--- src/rtl/mem_port_arbiter_pkg.sv ---
// rtl/mem_port_arbiter_pkg.sv - shared state encodings, owner selects and sizing helper for the memory port arbiter
package mem_port_arbiter_pkg;

  typedef enum logic [1:0] {
    IDLE   = 2'd0,
    BUSY_I = 2'd1,
    BUSY_D = 2'd2
  } arb_state_t;

  localparam logic OWN_I = 1'b0;
  localparam logic OWN_D = 1'b1;

  // Width of a counter that must be able to hold the value max_wait
  function automatic int cnt_width(input int max_wait);
    return (max_wait < 1) ? 1 : $clog2(max_wait + 1);
  endfunction

endpackage

--- src/rtl/arb_loss_cnt.sv ---
// rtl/arb_loss_cnt.sv - saturating count of consecutive fetch arbitration losses
module arb_loss_cnt
  import mem_port_arbiter_pkg::*;
#(
  parameter int MAX_WAIT = 4,
  parameter int CW       = cnt_width(MAX_WAIT)
) (
  input  logic clk,
  input  logic reset,
  input  logic inc,
  input  logic clr,
  output logic sat
);

  logic [CW-1:0] cnt;

  // clear has priority; increments stop once the limit is reached
  always_ff @(posedge clk or posedge reset) begin
    if (reset) begin
      cnt <= '0;
    end else if (clr) begin
      cnt <= '0;
    end else if (inc && !sat) begin
      cnt <= cnt + 1'b1;
    end
  end

  assign sat = (cnt >= CW'(MAX_WAIT));

endmodule

--- src/rtl/mem_port_arbiter.sv ---
// rtl/mem_port_arbiter.sv - single memory port shared by fetch (I) and load/store (D), data first with fetch anti-starvation
module mem_port_arbiter
  import mem_port_arbiter_pkg::*;
#(
  parameter int AW       = 32,
  parameter int DW       = 32,
  parameter int MAX_WAIT = 4
) (
  input  logic            clk,
  input  logic            reset,
  input  logic            i_req,
  input  logic [AW-1:0]   i_addr,
  output logic            i_gnt,
  output logic            i_rvalid,
  output logic [DW-1:0]   i_rdata,
  input  logic            d_req,
  input  logic            d_we,
  input  logic [AW-1:0]   d_addr,
  input  logic [DW-1:0]   d_wdata,
  input  logic [DW/8-1:0] d_be,
  output logic            d_gnt,
  output logic            d_rvalid,
  output logic [DW-1:0]   d_rdata,
  output logic            mem_req,
  output logic            mem_we,
  output logic [AW-1:0]   mem_addr,
  output logic [DW-1:0]   mem_wdata,
  output logic [DW/8-1:0] mem_be,
  input  logic            mem_ack,
  input  logic [DW-1:0]   mem_rdata
);

  arb_state_t state, state_nxt;
  logic       win_owner;
  logic       gnt_i, gnt_d;
  logic       ack_i, ack_d;
  logic       loss_inc, loss_clr, loss_sat;

  arb_loss_cnt #(.MAX_WAIT(MAX_WAIT)) u_loss_cnt (
    .clk   (clk),
    .reset (reset),
    .inc   (loss_inc),
    .clr   (loss_clr),
    .sat   (loss_sat)
  );

  // state register
  always_ff @(posedge clk or posedge reset) begin
    if (reset) begin
      state <= IDLE;
    end else begin
      state <= state_nxt;
    end
  end

  // arbitration in IDLE, completion detection in BUSY; requests are ignored while busy
  always_comb begin
    state_nxt = state;
    win_owner = OWN_D;
    gnt_i     = 1'b0;
    gnt_d     = 1'b0;
    ack_i     = 1'b0;
    ack_d     = 1'b0;
    loss_inc  = 1'b0;
    loss_clr  = 1'b0;
    case (state)
      IDLE: begin
        win_owner = (d_req && !(i_req && loss_sat)) ? OWN_D : OWN_I;
        if (win_owner == OWN_D && d_req) begin
          gnt_d     = 1'b1;
          state_nxt = BUSY_D;
        end else if (i_req) begin
          gnt_i     = 1'b1;
          state_nxt = BUSY_I;
        end
        loss_inc = gnt_d && i_req;
        loss_clr = gnt_i || !i_req;
      end
      BUSY_I: begin
        if (mem_ack) begin
          ack_i     = 1'b1;
          state_nxt = IDLE;
        end
      end
      BUSY_D: begin
        if (mem_ack) begin
          ack_d     = 1'b1;
          state_nxt = IDLE;
        end
      end
      default: state_nxt = IDLE;
    endcase
  end

  // registered grant/response pulses and the memory-side fields of the owning request
  always_ff @(posedge clk or posedge reset) begin
    if (reset) begin
      i_gnt     <= 1'b0;
      d_gnt     <= 1'b0;
      i_rvalid  <= 1'b0;
      d_rvalid  <= 1'b0;
      i_rdata   <= '0;
      d_rdata   <= '0;
      mem_req   <= 1'b0;
      mem_we    <= 1'b0;
      mem_addr  <= '0;
      mem_wdata <= '0;
      mem_be    <= '0;
    end else begin
      i_gnt    <= gnt_i;
      d_gnt    <= gnt_d;
      i_rvalid <= ack_i;
      d_rvalid <= ack_d;
      if (gnt_i) begin
        mem_req  <= 1'b1;
        mem_we   <= 1'b0;
        mem_addr <= i_addr;
        mem_be   <= '1;
      end else if (gnt_d) begin
        mem_req   <= 1'b1;
        mem_we    <= d_we;
        mem_addr  <= d_addr;
        mem_wdata <= d_wdata;
        mem_be    <= d_be;
      end else if (ack_i || ack_d) begin
        mem_req <= 1'b0;
        mem_we  <= 1'b0;
      end
      if (ack_i) begin
        i_rdata <= mem_rdata;
      end
      // a completed write leaves the previous load data in place
      if (ack_d && !mem_we) begin
        d_rdata <= mem_rdata;
      end
    end
  end

endmodule

--- config.mk ---
export PLATFORM = ihp-sg13g2
export DESIGN_NAME = mem_port_arbiter
export DESIGN_NICKNAME = d
export VERILOG_FILES = /design/src/rtl/mem_port_arbiter_pkg.sv /design/src/rtl/arb_loss_cnt.sv /design/src/rtl/mem_port_arbiter.sv
export SDC_FILE = /design/constraint.sdc
export NUM_CORES = 1
export LEC_CHECK = 0
export ABC_CLOCK_PERIOD_IN_PS = 3800
export BUFFER_PORTS_ARGS = -buffer_cell sg13g2_buf_4
export CAP_MARGIN = 20
export CORE_ASPECT_RATIO = 1.25
export CORE_MARGIN = 35
export CORE_UTILIZATION = 29
export CTS_BUF_LIST = sg13g2_buf_8
export DETAILED_ROUTE_END_ITERATION = 12
export PLACE_DENSITY = 0.57
export SYNTH_ARGS = -nofsm -noshare
export SYNTH_HDL_FRONTEND = slang
export SYNTH_HIERARCHICAL = 1
export SYNTH_SLANG_ARGS = --single-unit
export TNS_END_PERCENT = 30
--- constraint.sdc ---
create_clock -name clk -period 3.8 [get_ports clk]
set_clock_uncertainty 0.15 [all_clocks]
set_input_delay 0.57 -clock clk [delete_from_list [all_inputs] [get_ports clk]]
set_output_delay 0.57 -clock clk [all_outputs]
set_load 0.03 [all_outputs]
Word-level counts from Yosys, hierarchy flattened:

Index checks and enable logic that the tools add are counted.

* register bits after elaboration: 143
* input port bits: 138
* output and inout port bits: 138
* logic and storage cells: 67

* $add $sub $neg: 1
* magnitude comparators: 1
* equality and inequality tests: 4
* mux-type cells: 28
* bitwise logic cells: 1
* reduce and logical (&&, ||, !) cells: 19

Operator list (count)
* $mux W32: 2
* $mux W1: 18
* $mux W4: 2
* $logic_and A1 B1 Y1: 6
* $mux W2: 3
* $mux W3: 2
* $logic_not A1 Y1: 4
* $pmux W2 S2: 1
* $reduce_and A2 Y1: 2
* $reduce_bool A2 Y1: 2
* $add A3 B1 Y3 const B: 1
* $ge A3 B3 Y1 const B: 1
* $ne A3 B3 Y1 const B: 1
* $reduce_bool A3 Y1: 1
* $eq A2 B1 Y1 const B: 1
* $eq A2 B2 Y1 const B: 1
* $logic_not A2 Y1: 1
* $logic_or A1 B1 Y1: 2
* $ne A2 B1 Y1 const B: 1
* $reduce_or A2 Y1: 1
* $not A1 Y1: 1

Longest topological paths before layout:

Gate-level depths: netlist of the first run.

* depth after elaboration: 13
* mapped depth: 9
* gate-level depth less buffers: 7

By module:

The synthesis of the first run kept the hierarchy.

By module, submodules not included
* mem_port_arbiter: times used 1, cells an instance 396, area each 10232.0 µm², seq. area each 6858.4 µm²
* arb_loss_cnt: times used 1, cells an instance 13, area each 241.3 µm², seq. area each 147.0 µm²

Least setup slack after synthesis of the first run:

Ideal clock, no wire load.

* path type: input to register
* start: input port i_req
* end: register u_loss_cnt.cnt[1]
* library setup time: 0.121 ns
* data arrival time: 1.280 ns
* required time: 3.529 ns
* setup slack: 2.249 ns
* cell stages on the path: 9
* path buffers: 2
* path through: nand2_1 -> nand3_1 -> buf_2 -> inv_4 -> buf_8 -> and2_1 -> nand3b_1 -> xor2_1 -> nor2_1

* word-level cells in the longest chain between the ends: 11
* elaborated cells between the ends (all ways): 18
* those cells by class: mux: 9; reduce/logical: 9

Ends and longest elaborated chain
* from (decl): line mem_port_arbiter.sv:11 `input logic i_req,`
* $logic_and A1 B1 Y1: line mem_port_arbiter.sv:68 `win_owner = (d_req && !(i_req && loss_sat)) ? OWN_D : OWN_I;`
* $logic_not A1 Y1: line mem_port_arbiter.sv:68
* $logic_and A1 B1 Y1: line mem_port_arbiter.sv:68
* $mux W1: line mem_port_arbiter.sv:68
* $logic_and A1 B1 Y1: line mem_port_arbiter.sv:69 `if (win_owner == OWN_D && d_req) begin`
* $mux W1: line mem_port_arbiter.sv:69
* $mux W1: line mem_port_arbiter.sv:66 `case (state)`
* $logic_and A1 B1 Y1 *: line mem_port_arbiter.sv:76 `loss_inc = gnt_d && i_req;`
* $mux W1 *: line mem_port_arbiter.sv:66
* named net loss_inc: line mem_port_arbiter.sv:37 `logic loss_inc, loss_clr, loss_sat;`
* $logic_and A1 B1 Y1 *: line arb_loss_cnt.sv:23 `end else if (inc && !sat) begin`
* $reduce_bool A2 Y1 (no line) *
* to (signal assigned): line arb_loss_cnt.sv:24 `cnt <= cnt + 1'b1;`
* to (decl): line arb_loss_cnt.sv:15 `logic [CW-1:0] cnt;`

Mark *: on every way through the listed nets, which the timed path passes. The rest lies on a longest branch. The select of a mux whose other input is x is not followed.
A chain may end at the register's enable or synchronous reset.

Worst setup path after layout of the first run:

* start: input port i_req
* end: register mem_wdata[28]

* word-level cells in the longest chain between the ends: 10
* elaborated cells between the ends (all ways): 14
* those cells by class: mux: 8; bitwise: 1; reduce/logical: 5

Ends and longest elaborated chain
* $logic_and A1 B1 Y1: line mem_port_arbiter.sv:68
* $logic_not A1 Y1: line mem_port_arbiter.sv:68
* $logic_and A1 B1 Y1: line mem_port_arbiter.sv:68
* $mux W1: line mem_port_arbiter.sv:68
* $logic_and A1 B1 Y1: line mem_port_arbiter.sv:69
* $mux W1: line mem_port_arbiter.sv:69
* $mux W1 (2 in series): line mem_port_arbiter.sv:66
* $not A1 Y1 (no line)
* $reduce_and A2 Y1 (no line) *
* to (signal assigned): line mem_port_arbiter.sv:123 `mem_wdata <= d_wdata;`
* to (decl): line mem_port_arbiter.sv:27 `output logic [DW-1:0] mem_wdata,`

Mark *: on every way between the ends. The rest lies on a longest branch, timed or not. The select of a mux whose other input is x is not followed.

==> results of run 1 <==
## cell usage in the layout (no fill, tap or decap)
cell,synthesis,routed
and2_2,1,1
o21ai_1,3,3
nand2_2,1,1
buf_1,4,52
nor2b_1,2,2
nand2b_1,3,3
xnor2_1,1,1
nand3b_1,4,4
dfrbpq_1,143,143
inv_1,5,20
nand2_1,75,75
nor2_1,2,2
and2_1,2,2
a22oi_1,32,32
buf_8,8,49
xor2_1,1,1
a21oi_1,3,3
mux2_1,94,94
nor2_2,1,1
buf_4,4,275
nand3_1,8,8
inv_4,2,2
nor2b_2,2,2
mux2_2,2,2
## final cells by class
| type | count | area [sq um] | share of cell area, % |
|---|---|---|---|
| sequential | 143 | 7010 | 44.8 |
| timing repair buffer | 327 | 4370 | 27.9 |
| multi-input combinational | 237 | 2980 | 19.1 |
| clock buffer | 49 | 1160 | 7.39 |
| clock inverter | 15 | 81.6 | 0.522 |
| inverter | 7 | 49.0 | 0.313 |
## registers in the layout, indices dropped and copies added (netlist names)
signal and count:
mem_wdata 32, mem_we 1, d_gnt 1, mem_be 4, mem_req 1, i_rdata 32, i_gnt 1, d_rdata 32
state 2, i_rvalid 1, d_rvalid 1, mem_addr 32, u_loss_cnt/cnt 3
## power by group through the flow
stage	clock network, mW	registers [mW]	logic [mW]
6_report	1.44	3.17	2.14
5_1_grt	1.54	3.23	2.28
3_3_place_gp	0	3.18	2.16
3_5_place_dp	0	3.19	2.19
4_1_cts	1.47	3.19	2.19
2_1_floorplan	0	3.73	0.529
## cell usage after synthesis (all sizes together)
library cell | n | area, sq um
nor2b | 4 | 43.5
a21oi | 3 | 27.2
nor2 | 3 | 25.4
nand2 | 76 | 555
inv | 7 | 49.0
nand2b | 3 | 27.2
dfrbpq | 143 | 7010
nand3b | 4 | 50.8
and2 | 3 | 29.0
xor2 | 1 | 14.5
a22oi | 32 | 347
nand3 | 8 | 72.6
o21ai | 3 | 27.2
buf | 22 | 439
mux2 | 96 | 1750
xnor2 | 1 | 14.5
## logic make-up after synthesis
logic type / share of synthesized area [%]
AO/OA/AOI/OAI: 3.83
XOR/XNOR: 0.277
buffers and inverters: 4.66
flip-flops: 66.9
multiplexers: 16.7
AND/OR/NAND/NOR: 7.67
## layer usage
layer / global-route usage [%] / wire [um] / up-vias
Metal3: 10.3 / 14800 / 26
Metal2: 14.1 / 16200 / 2068
Metal4: 0.138 / 309 / 0
Metal5: 0 / 0 / -
Metal1: - / - / 2263
## stage by stage
| stage | util (%) | hold slack (ns) | std cells |
|---|---|---|---|
| after floorplan | - | 0.135 | 409 |
| after global placement | 40.8 | 0.130 | 714 |
| after detailed placement | 40.8 | 0.131 | 714 |
| after CTS | 44.3 | 0.139 | 778 |
| after global routing | 44.3 | 0.151 | 778 |
| final | 44.3 | 0.135 | 778 |
## critical path, delay by kind of cell
kind          cells  cell delay, ns
buf+inv           5            0.82
simple gates      2            0.31
mux               1            0.21
## final timing paths
kind	endpoint
max	mem_wdata[28]$_DFFE_PP0P_
min	mem_addr[7]$_DFFE_PP0P_
max reg2reg	mem_wdata[28]$_DFFE_PP0P_
min reg2reg	mem_addr[7]$_DFFE_PP0P_
max in group asynchronous	mem_addr[30]$_DFFE_PP0P_
min in group asynchronous	u_loss_cnt/cnt[2]$_DFFE_PP0P_
==> impl_results.md, run 1 <==
- Crit-path slowest cell: nand3_1
- DRC: 0
- H-tree depth: 5
- CP max stage delay: between 0.2 and 0.3 ns
- Final worst path period need: roughly 1.9 ns
- Iter 0 DRT Violations: ~140
- Critical Path RT: roughly 3.8 ns
- Cell Rows: 55
- Final period util: about half
- RSZ-0062 raised after global routing: no
- CP Launch Type: input pin
- Internal: between 4 and 5 mW
- Vias in the first global route: approximately 5.0k
- Gr ovfl total: 0
- Crit Path Class: in2reg
- CTS tree: done
- Initial Util: around 30%
- Pwr dens: approximately 430 nW/um^2
- Hold Vio Cnt, Final: 0
- Filler cells: 2049
- WHS Path Cells: 2
- Clock tree buffer depth: 3
- Dpl ws: approximately 1.6 ns
- Dpl hpwl: ~27000 um
- Distinct cells, synth: 26
- Ratio of cells with drive above 1 in the final layout: between 40% and 50%
- Layout area overhead: 49.3%
- Worst-path fanout max: 8
- First-pass GRT wire length: roughly 44000 um
- Post-Syn Area: ~10000 sq um
- Reg clk slew, reported paths: approximately 0.030 ns
- Antenna-violating nets left: 0
- Die area: 67800 sq um
- Worst path cell trace: buf_4 -> nand2_1 -> nand3_1 -> inv_4 -> buf_1 -> buf_1 -> buf_1 -> mux2_1
- Vias: 4357
- Die X: about 240 um
- Number of hold buffers added after cts: 0
- Post-CTS setup buffers: 0
- DRT Pass-1 Iters: 4
- Most frequent cell on the critical path: buf_1
- GRT Overall Usage: approximately 6%
- Reg-to-Reg Start: state[0]$_DFFE_PP0P_
- Routed WL: approximately 31000 um
- CP Capture Type: flop
- Combinational power share: between 30% and 40%
- Clk root buf: buf_8
- ANT cells: 0
- Net Switching: about 1.9 mW
- Mean Syn Cell Area: around 26 sq um
- Final Setup Violations: 0
- Pins Over Slew Limit: 0
- Largest net degree at the start of global routing: 17
- Via/cell ratio: approximately 5.6
- Least-Margin Pin Slew: approximately 0.28 ns
- Slew Limit Headroom: about 89%
- Setup TNS: 0 ns
- Max IR drop VDD: about 4.0 mV
- Worst Min Path Start: mem_addr[7]$_DFFE_PP0P_
- Worst-skew pair later-pin latency: ~0.3 ns
- Sequential cell fraction of total power: around 47%
- Fmax: 530 MHz
- Synth Warn #: 4
- Total power: 6.76 mW
- Design area: roughly 16000 sq um
- Lkg Pwr: 1370 nW
- Outcome: finished with violations
- Cells after synthesis: 409
- Area after DPL: 14400 sq um
- Synthesized net count: between 500 and 600
- Register-to-register setup slack: 1.94 ns
- Cts bufs inserted: slightly below 50
- Initial antenna violation count: 0
- Core area: 35300 sq um
- Worst hold path class: reg2reg
- Seq/Total Area, Yosys: 66.9%
- Crit. Startpoint: i_req
- Setup ws final: approximately 1.9 ns
- Clock power share: 21.3%
- Drt wl/cell: ~40 um
- Max-cap violations: 0
- Die span in y: between 200 and 300 um
- Sw Ratio: between 20% and 30%
- Clock sink count: roughly 140
- Final #Nets: around 900
- Worst R2R Path Depth: 7
- Arr. time, crit path: roughly 1.9 ns
- Max-fanout violation count: 1
- Failing checks: fanout limit
- PortBufs: roughly 280
- Tapcells: 0
- Post-CTS sizing: 0
- Placer Congestion: between 0.5 and 0.6
- # IOs: approximately 280
- Post-synthesis sequential element count: between 100 and 150
Power figures use the tool's default switching activity.
==> inputs of run 2 (changes only) <==
--- a/config.mk
+++ b/config.mk
@@ -5,7 +5,8 @@
 export SDC_FILE = /design/constraint.sdc
 export NUM_CORES = 1
 export LEC_CHECK = 0
-export ABC_CLOCK_PERIOD_IN_PS = 3800
+export ABC_AREA = 1
+export ABC_CLOCK_PERIOD_IN_PS = 1650
 export BUFFER_PORTS_ARGS = -buffer_cell sg13g2_buf_4
 export CAP_MARGIN = 20
 export CORE_ASPECT_RATIO = 1.25
@@ -13,7 +14,7 @@
 export CORE_UTILIZATION = 29
 export CTS_BUF_LIST = sg13g2_buf_8
 export DETAILED_ROUTE_END_ITERATION = 12
-export PLACE_DENSITY = 0.57
+export PLACE_DENSITY = 0.58
 export SYNTH_ARGS = -nofsm -noshare
 export SYNTH_HDL_FRONTEND = slang
 export SYNTH_HIERARCHICAL = 1
==> constraint.sdc (replaced) <==
create_clock -name clk -period 1.65 [get_ports clk]
set_clock_uncertainty 0.15 [all_clocks]
set_input_delay 0.2475 -clock clk [delete_from_list [all_inputs] [get_ports clk]]
set_output_delay 0.2475 -clock clk [all_outputs]
set_load 0.03 [all_outputs]
==> run 2 against run 1 <==
Net effect: the flow still finishes with violations (fanout limit); global-route usage up 0.084 points; total power up 140%; setup slack worse by 1.6 ns; design area up 13%; synthesized cell count up 44%; first-iteration DRC count up 33%; critical endpoint is now mem_addr[30]$_DFFE_PP0P_; largest power group unchanged.
==> impl_results.md, run 2 <==
- Hold Vio Cnt, Final: 0 (unchanged)
- Vias in the first global route: 5888 (was 4957)
- Synthesized net count: 726 (was 547)
- Cells after synthesis: 588 (was 409)
- Post-CTS setup buffers: 0 (unchanged)
- CP Capture Type: flop (unchanged)
- Design area: 17700 sq um (was 15600 sq um)
- Post-Syn Area: 11500 sq um (was 10500 sq um)
- CTS tree: done (unchanged)
- RR Endpoint: mem_addr[30]$_DFFE_PP0P_ (was mem_wdata[28]$_DFFE_PP0P_)
- Most frequent cell on the critical path: nor2_2 (was buf_1)
- Final worst path period need: 1.38 ns
- Setup TNS: 0 ns (unchanged)
- CP endpoint: mem_addr[30]$_DFFE_PP0P_ (was mem_wdata[28]$_DFFE_PP0P_)
- Mean Syn Cell Area: 19.6 sq um (was 25.6 sq um)
- GRT Overall Usage: 6.14% (was 6.06%)
- WHS Path Cells: 3 (was 2)
- Critical Path RT: 1.68 ns (was 3.83 ns)
- Via/cell ratio: 5.06 (was 5.60)
- Reg clk slew, reported paths: 0.03 ns (about the same)
- Multi-input logic area: 3530 sq um (was 2980 sq um)
- Gr ovfl total: 0 (unchanged)
- Die area: 72800 sq um (was 67800 sq um)
- Worst hold path class: in2reg (was reg2reg)
- Initial Util: 29.6% (was 29.7%)
- Critical path's top delay family: simple AND/OR/NAND/NOR gates (was buffers and inverters)
- Dpl ws: 0.226 ns (was 1.58 ns)
- Iter 0 DRT Violations: 189 (was 142)
- Die X: 248 um (was 240 um)
- Arr. time, crit path: 1.41 ns (was 1.92 ns)
- Die span in y: 293 um (was 282 um)
- Cell Rows: 58 (was 55)
- Main synth FF type: dfrbpq_1 (unchanged)
- Seq/Total Area, Yosys: 60.7% (was 66.9%)
- Worst-path fanout max: 8 (unchanged)
- CP Buf/Inv Count: 3 (was 5)
- Reg-to-Reg Start: state[0]$_DFFE_PP0P_ (unchanged)
- Global Route Metal2 Usage: 14.0% (was 14.1%)
- Top cells by count, synth: 147 x nand2_1, 143 x dfrbpq_1, 66 x o21ai_1, 45 x nor2b_1, 42 x inv_1 (was 143 x dfrbpq_1, 94 x mux2_1, 75 x nand2_1, 32 x a22oi_1)
- Final period util: a little over four fifths
- Slew Limit Headroom: 89.0% (was 88.8%)
- Routed WL: 34200 um (was 31300 um)
- Outcome: finished with violations (unchanged)
- Largest net degree at the start of global routing: 17 (unchanged)
- ANT cells: 0 (unchanged)
- Metal3 usage: 10.8% (was 10.3%)
- Clk root buf: buf_8 (unchanged)
- CP max stage delay: 0.23 ns (was 0.26 ns)
- Pwr dens: 931 nW/um^2 (was 432 nW/um^2)
- DRT Pass-1 Iters: 4 (unchanged)
- Failing checks: fanout limit (unchanged)
- Lkg Pwr: 1500 nW (was 1370 nW)
- Clock tree buffer depth: 3 (unchanged)
- Metal4 GRT Util: 0% (was 0.138%)
- Ratio of cells with drive above 1 in the final layout: 39.8% (was 42.8%)
- Clock sink count: 143 (unchanged)
- Post-synthesis cell type with the largest combined area: dfrbpq_1 (unchanged)
- DRC: 0 (unchanged)
- Max IR drop VDD: 9.80 mV (was 4.04 mV)
- Max-fanout violation count: 1 (unchanged)
- Distinct cells, synth: 23 (was 26)
- Core area: 39000 sq um (was 35300 sq um)
- Reg area: 7010 sq um (unchanged)
- Crit Path Class: reg2reg (was in2reg)
- Placer Congestion: 0.582 (was 0.595)
- Worst path depth: 8 (unchanged)
- Pins Over Slew Limit: 0 (unchanged)
- Total power: 16.5 mW (was 6.76 mW)
- CP Launch Type: flop (was input pin)
- Area contributors post-synth: dfrbpq_1 61%, nand2_1 9.2%, o21ai_1 5.2% (was dfrbpq_1 67%, mux2_1 16%, nand2_1 5.2%)
- Post-synthesis sequential element count: 143 (unchanged)
- Setup ws final: 0.272 ns (was 1.91 ns)
- Worst R2R Path Depth: 8 (was 7)
- Fin util: 45.4% (was 44.3%)
- Layout area overhead: 53.7% (was 49.3%)
- RSZ-0062 raised after global routing: no (unchanged)
- First-pass GRT wire length: 48000 um (was 44000 um)
- Worst path cell trace: nor2_2 -> inv_2 -> nor2_2 -> buf_8 -> buf_1 -> nand2_2 -> nor2b_1 -> nand2_1 (was buf_4 -> nand2_1 -> nand3_1 -> inv_4 -> buf_1 -> buf_1 -> buf_1 -> mux2_1)
- Crit. Startpoint: state[0]$_DFFE_PP0P_ (was i_req)
- Antenna-violating nets left: 0 (unchanged)
- Worst-skew pair later-pin latency: 0.30 ns (about the same)
- Most frequent cells in the layout: 277 x buf_4, 147 x nand2_1, 143 x dfrbpq_1 (was 275 x buf_4, 143 x dfrbpq_1, 94 x mux2_1)
- Final Setup Violations: 0 (unchanged)
- Fmax: 726 MHz
- # IOs: 276 (unchanged)
- Top-count cell post-synth: nand2_1 (was dfrbpq_1)
- H-tree depth: 5 (unchanged)
- PortBufs: 275 (unchanged)
- Commonest non-fill, non-tap cell in the layout: buf_4 (unchanged)
- Tapcells: 0 (unchanged)
- Dpl hpwl: 28000 um (was 26600 um)
- Final #Nets: 1159 (was 903)
- Cts bufs inserted: 49 (unchanged)
- Crit-path slowest cell: buf_1 (was nand3_1)
- Post-synth top area share: 60.7% (was 66.9%)
- Least-Margin Pin Slew: 0.275 ns (was 0.280 ns)
- Synth Warn #: 4 (unchanged)
- Register-to-register setup slack: 0.27 ns (was 1.94 ns)
- Max-cap violations: 0 (unchanged)
- Area after DPL: 15400 sq um (was 14400 sq um)
- Drt wl/cell: 33.1 um (was 40.3 um)
- Initial antenna violation count: 0 (unchanged)
- Grt peak-use layer: Metal2 (unchanged)
- Filler cells: 2289 (was 2049)
- Vias: 5232 (was 4357)
[run 2: repair_timing]
item / CTS / global route
resized for setup: 0 / 0
endpoints found under the hold margin: 100 / 0
hold buffers: 68 / 0
[run 2: cells by family after synthesis]
kind of cell / after synthesis / share of synthesized area (%)
and+or+nand+nor: 268 / 20.1
DFF: 143 / 60.7
muxes: 32 / 5.03
buffers and inverters: 76 / 8.71
AOI/OAI and AO/OA: 69 / 5.47
[run 2: per-stage QoR]
step,instances,hold slack [ns]
floorplan,588,0.126
global placement,902,0.130
detailed placement,902,0.134
CTS,1034,0.0199
global route,1034,0.00710
finish,1034,0.0467
[run 2: layout make-up]
type	instances	area share, %
multi-input combinational	369	19.9
clock inverter	15	0.461
inverter	47	1.55
sequential	143	39.5
timing repair buffer	411	32.1
clock buffer	49	6.52
[run 2: metal layers]
layer / part of all wire (%) / routed length, um
Metal5: 0 / 0
Metal4: 0.69 / 237
Metal3: 49 / 16600
Metal2: 51 / 17400
[run 2: power by group]
part	switching, mW	internal [mW]
Combinational	3.13	2.55
Clock	1.13	2.20
Sequential	0.588	6.89
[run 2: worst reg2reg max path, delay by kind of cell (launching register included)]
kind	cells	stage delay [ns]
buffers and inverters	3	0.44
AND/OR/NAND/NOR	5	0.46
flip-flops	1	0.21
[run 2: worst min path at each step]
stage                             startpoint                             to  slack [ns]
6_report                               d_req                d_gnt$_DFF_PP0_        0.05
2_1_floorplan  u_loss_cnt/cnt[0]$_DFFE_PP0P_  u_loss_cnt/cnt[0]$_DFFE_PP0P_        0.13
5_1_grt                            d_addr[5]        mem_addr[5]$_DFFE_PP0P_       0.007
3_3_place_gp         i_rdata[15]$_DFFE_PP0P_        i_rdata[15]$_DFFE_PP0P_        0.13
4_1_cts                                d_req                d_gnt$_DFF_PP0_        0.02
3_5_place_dp         i_rdata[14]$_DFFE_PP0P_        i_rdata[14]$_DFFE_PP0P_        0.13
==> inputs of run 3 (changes only) <==
--- a/config.mk
+++ b/config.mk
@@ -6,7 +6,7 @@
 export NUM_CORES = 1
 export LEC_CHECK = 0
 export ABC_AREA = 1
-export ABC_CLOCK_PERIOD_IN_PS = 1650
+export ABC_CLOCK_PERIOD_IN_PS = 1300
 export BUFFER_PORTS_ARGS = -buffer_cell sg13g2_buf_4
 export CAP_MARGIN = 20
 export CORE_ASPECT_RATIO = 1.25
@@ -14,7 +14,7 @@
 export CORE_UTILIZATION = 29
 export CTS_BUF_LIST = sg13g2_buf_8
 export DETAILED_ROUTE_END_ITERATION = 12
-export PLACE_DENSITY = 0.58
+export PLACE_DENSITY = 0.56
 export SYNTH_ARGS = -nofsm -noshare
 export SYNTH_HDL_FRONTEND = slang
 export SYNTH_HIERARCHICAL = 1
==> constraint.sdc (replaced) <==
create_clock -name clk -period 1.3 [get_ports clk]
set_clock_uncertainty 0.15 [all_clocks]
set_input_delay 0.195 -clock clk [delete_from_list [all_inputs] [get_ports clk]]
set_output_delay 0.195 -clock clk [all_outputs]
set_load 0.03 [all_outputs]
==> run 3 against run 2 <==
Net effect: the run still ends with fanout limit unresolved; via count increased by 6.9%; hold slack worse by 0.019 ns; final cell count up 7.6%.
==> impl_results.md, run 3 (synthesized netlist as in run 2, its figures left out) <==
- Worst hold path class: in2reg (unchanged)
- Dpl hpwl: 28100 um (was 28000 um)
- CP Buf/Inv Count: 4 (was 3)
- Reg clk slew, reported paths: 0.03 ns (about the same)
- Arr. time, crit path: 1.27 ns (was 1.41 ns)
- Dpl ws: -0.00327 ns (was 0.226 ns)
- Final period util: 94.8% (was 83.5%)
- Crit Path Class: reg2reg (unchanged)
- Placer Congestion: 0.579 (was 0.582)
- Most frequent cells in the layout: 278 x buf_4, 147 x nand2_1, 143 x dfrbpq_1 (was 277 x buf_4, 147 x nand2_1, 143 x dfrbpq_1)
- Final #Nets: 1238 (was 1159)
- Vias in the first global route: 6320 (was 5888)
- Vias: 5594 (was 5232)
- # IOs: 276 (unchanged)
- Clock tree buffer depth: 3 (unchanged)
- Max-fanout violation count: 1 (unchanged)
- Failing checks: fanout limit (unchanged)
- Final Hold Slack: 0.0274 ns (was 0.0467 ns)
- Drt wl/cell: 31.6 um (was 33.1 um)
- Routed WL: 35200 um (was 34200 um)
- DRT Pass-1 Iters: 4 (unchanged)
- Core area: 39000 sq um (unchanged)
- CTS tree: done (unchanged)
- Multi-input logic area: 3530 sq um (about the same)
- Die span in y: 293 um (unchanged)
- Reg area: 7010 sq um (unchanged)
- Worst path cell trace: nor2_2 -> inv_2 -> nor2_2 -> buf_16 -> buf_8 -> buf_1 -> mux2_1 (was nor2_2 -> inv_2 -> nor2_2 -> buf_8 -> buf_1 -> nand2_2 -> nor2b_1 -> nand2_1)
- Commonest non-fill, non-tap cell in the layout: buf_4 (unchanged)
- Iter 0 DRT Violations: 167 (was 189)
- Initial Util: 29.6% (unchanged)
- Pins Over Slew Limit: 0 (unchanged)
- H-tree depth: 5 (unchanged)
- Largest net degree at the start of global routing: 17 (unchanged)
- Gr ovfl total: 0 (unchanged)
- First-pass GRT wire length: 49900 um (was 48000 um)
- Outcome: finished with violations (unchanged)
- Ratio of cells with drive above 1 in the final layout: 39.3% (was 39.8%)
- Setup ws final: 0.0674 ns (was 0.272 ns)
- Max IR drop VDD: 43.6 mV (was 9.80 mV)
- CP Capture Type: flop (unchanged)
- Design area: 19100 sq um (was 17700 sq um)
- ANT cells: 0 (unchanged)
- RSZ-0062 raised after global routing: no (unchanged)
- Cells after DPL: 916 (was 902)
- Fmax: 811 MHz (was 726 MHz)
- Via/cell ratio: 5.03 (was 5.06)
- Crit-path slowest cell: dfrbpq_1 (was buf_1)
- Final Setup Violations: 0 (unchanged)
- Setup TNS: 0 ns (unchanged)
- Least-Margin Pin Slew: 0.227 ns (was 0.275 ns)
- Clk root buf: buf_8 (unchanged)
- CP max stage delay: 0.21 ns (was 0.23 ns)
- CP Launch Type: flop (unchanged)
- Die X: 248 um (unchanged)
- Pwr dens: 1110 nW/um^2 (was 931 nW/um^2)
- Fin util: 49.0% (was 45.4%)
- Area after DPL: 15700 sq um (was 15400 sq um)
- PortBufs: 275 (unchanged)
- Total power: 21.3 mW (was 16.5 mW)
- Most frequent cell on the critical path: nor2_2 (unchanged)
- Finished Layout Cells: 1113 (was 1034)
- Hold Vio Cnt, Final: 0 (unchanged)
- Antenna-violating nets left: 0 (unchanged)
- Die area: 72800 sq um (unchanged)
- Initial antenna violation count: 0 (unchanged)
- Clock sink count: 143 (unchanged)
- Slew Limit Headroom: 91.0% (was 89.0%)
- Lkg Pwr: 1450 nW (was 1500 nW)
- GRT Overall Usage: 6.32% (was 6.14%)
- DRC: 0 (unchanged)
- Cts bufs inserted: 49 (unchanged)
- Filler cells: 2179 (was 2289)
- Critical path's top delay family: buffers and inverters (was simple AND/OR/NAND/NOR gates)
- Max-cap violations: 0 (unchanged)
- Final worst path period need: 1.23 ns (was 1.38 ns)
- Tapcells: 0 (unchanged)
- Worst-skew pair later-pin latency: 0.30 ns (about the same)
- Cell Rows: 58 (unchanged)
- Critical Path RT: 1.34 ns (was 1.68 ns)
- Worst-path fanout max: 7 (was 8)
- Layout area overhead: 65.8% (was 53.7%)
run 3: cell types whose count changed in the layout (fill, tap and decap cells not counted):
| cell | change |
|---|---|
| buf_4 | +1 |
| nor2b_1 | -1 |
| buf_8 | +9 |
| buf_2 | +12 |
| dlygate4sd3_1 | +63 |
| buf_16 | +2 |
| buf_1 | -8 |
| nor2b_2 | +1 |
run 3: layer usage:
layer / up-vias / wire, um / global-route usage (%)
Metal1: 3004 / - / -
Metal2: 2547 / 17300 / 14.3
Metal3: 43 / 17400 / 11.2
Metal4: 0 / 535 / 0
Metal5: - / 0 / 0
run 3: what timing repair did:
| action | CTS | global route |
|---|---|---|
| setup buffers | 0 | 2 |
| endpoints found under the hold margin | 137 | 1 |
| hold buffers | 130 | 1 |
| setup endpoints to repair | 0 | 21 |
| gates resized for setup | 0 | 3 |
run 3: final cells by class:
type                    instances  share of cell area (%)
repair buffers                490                    37.0
flip-flops and latches        143                    36.6
multi-input cells             369                    18.5
clock buffers                  49                    6.04
inverters                      47                    1.43
clock inverters                15                   0.427
run 3: power breakdown:
group / switching [mW] / total, mW / internal, mW
sequential: 0.760 / 9.51 / 8.75
clock: 1.44 / 4.23 / 2.79
combinational: 4.03 / 7.58 / 3.55
total: 6.23 / 21.3 / 15.1
run 3: worst paths after layout:
check	from	end	slack (ns)	cells past startpoint
setup / recovery	state[0]$_DFFE_PP0P_	mem_wdata[10]$_DFFE_PP0P_	0.07	7
hold / removal	d_addr[2]	mem_addr[2]$_DFFE_PP0P_	0.03	4
setup reg to reg	state[0]$_DFFE_PP0P_	mem_wdata[10]$_DFFE_PP0P_	0.07	7
hold reg to reg	i_rdata[12]$_DFFE_PP0P_	i_rdata[12]$_DFFE_PP0P_	0.14	2
max in group asynchronous	reset	mem_wdata[23]$_DFFE_PP0P_	0.13	5
min in group asynchronous	reset	u_loss_cnt/cnt[2]$_DFFE_PP0P_	0.41	3
run 3: worst register-to-register path, stage delays in order, from the launching register on:
cell      delay (ns)
dfrbpq_1        0.21
nor2_2          0.11
inv_2           0.07
nor2_2          0.13
buf_16          0.12
buf_8           0.09
buf_1           0.09
mux2_1          0.16
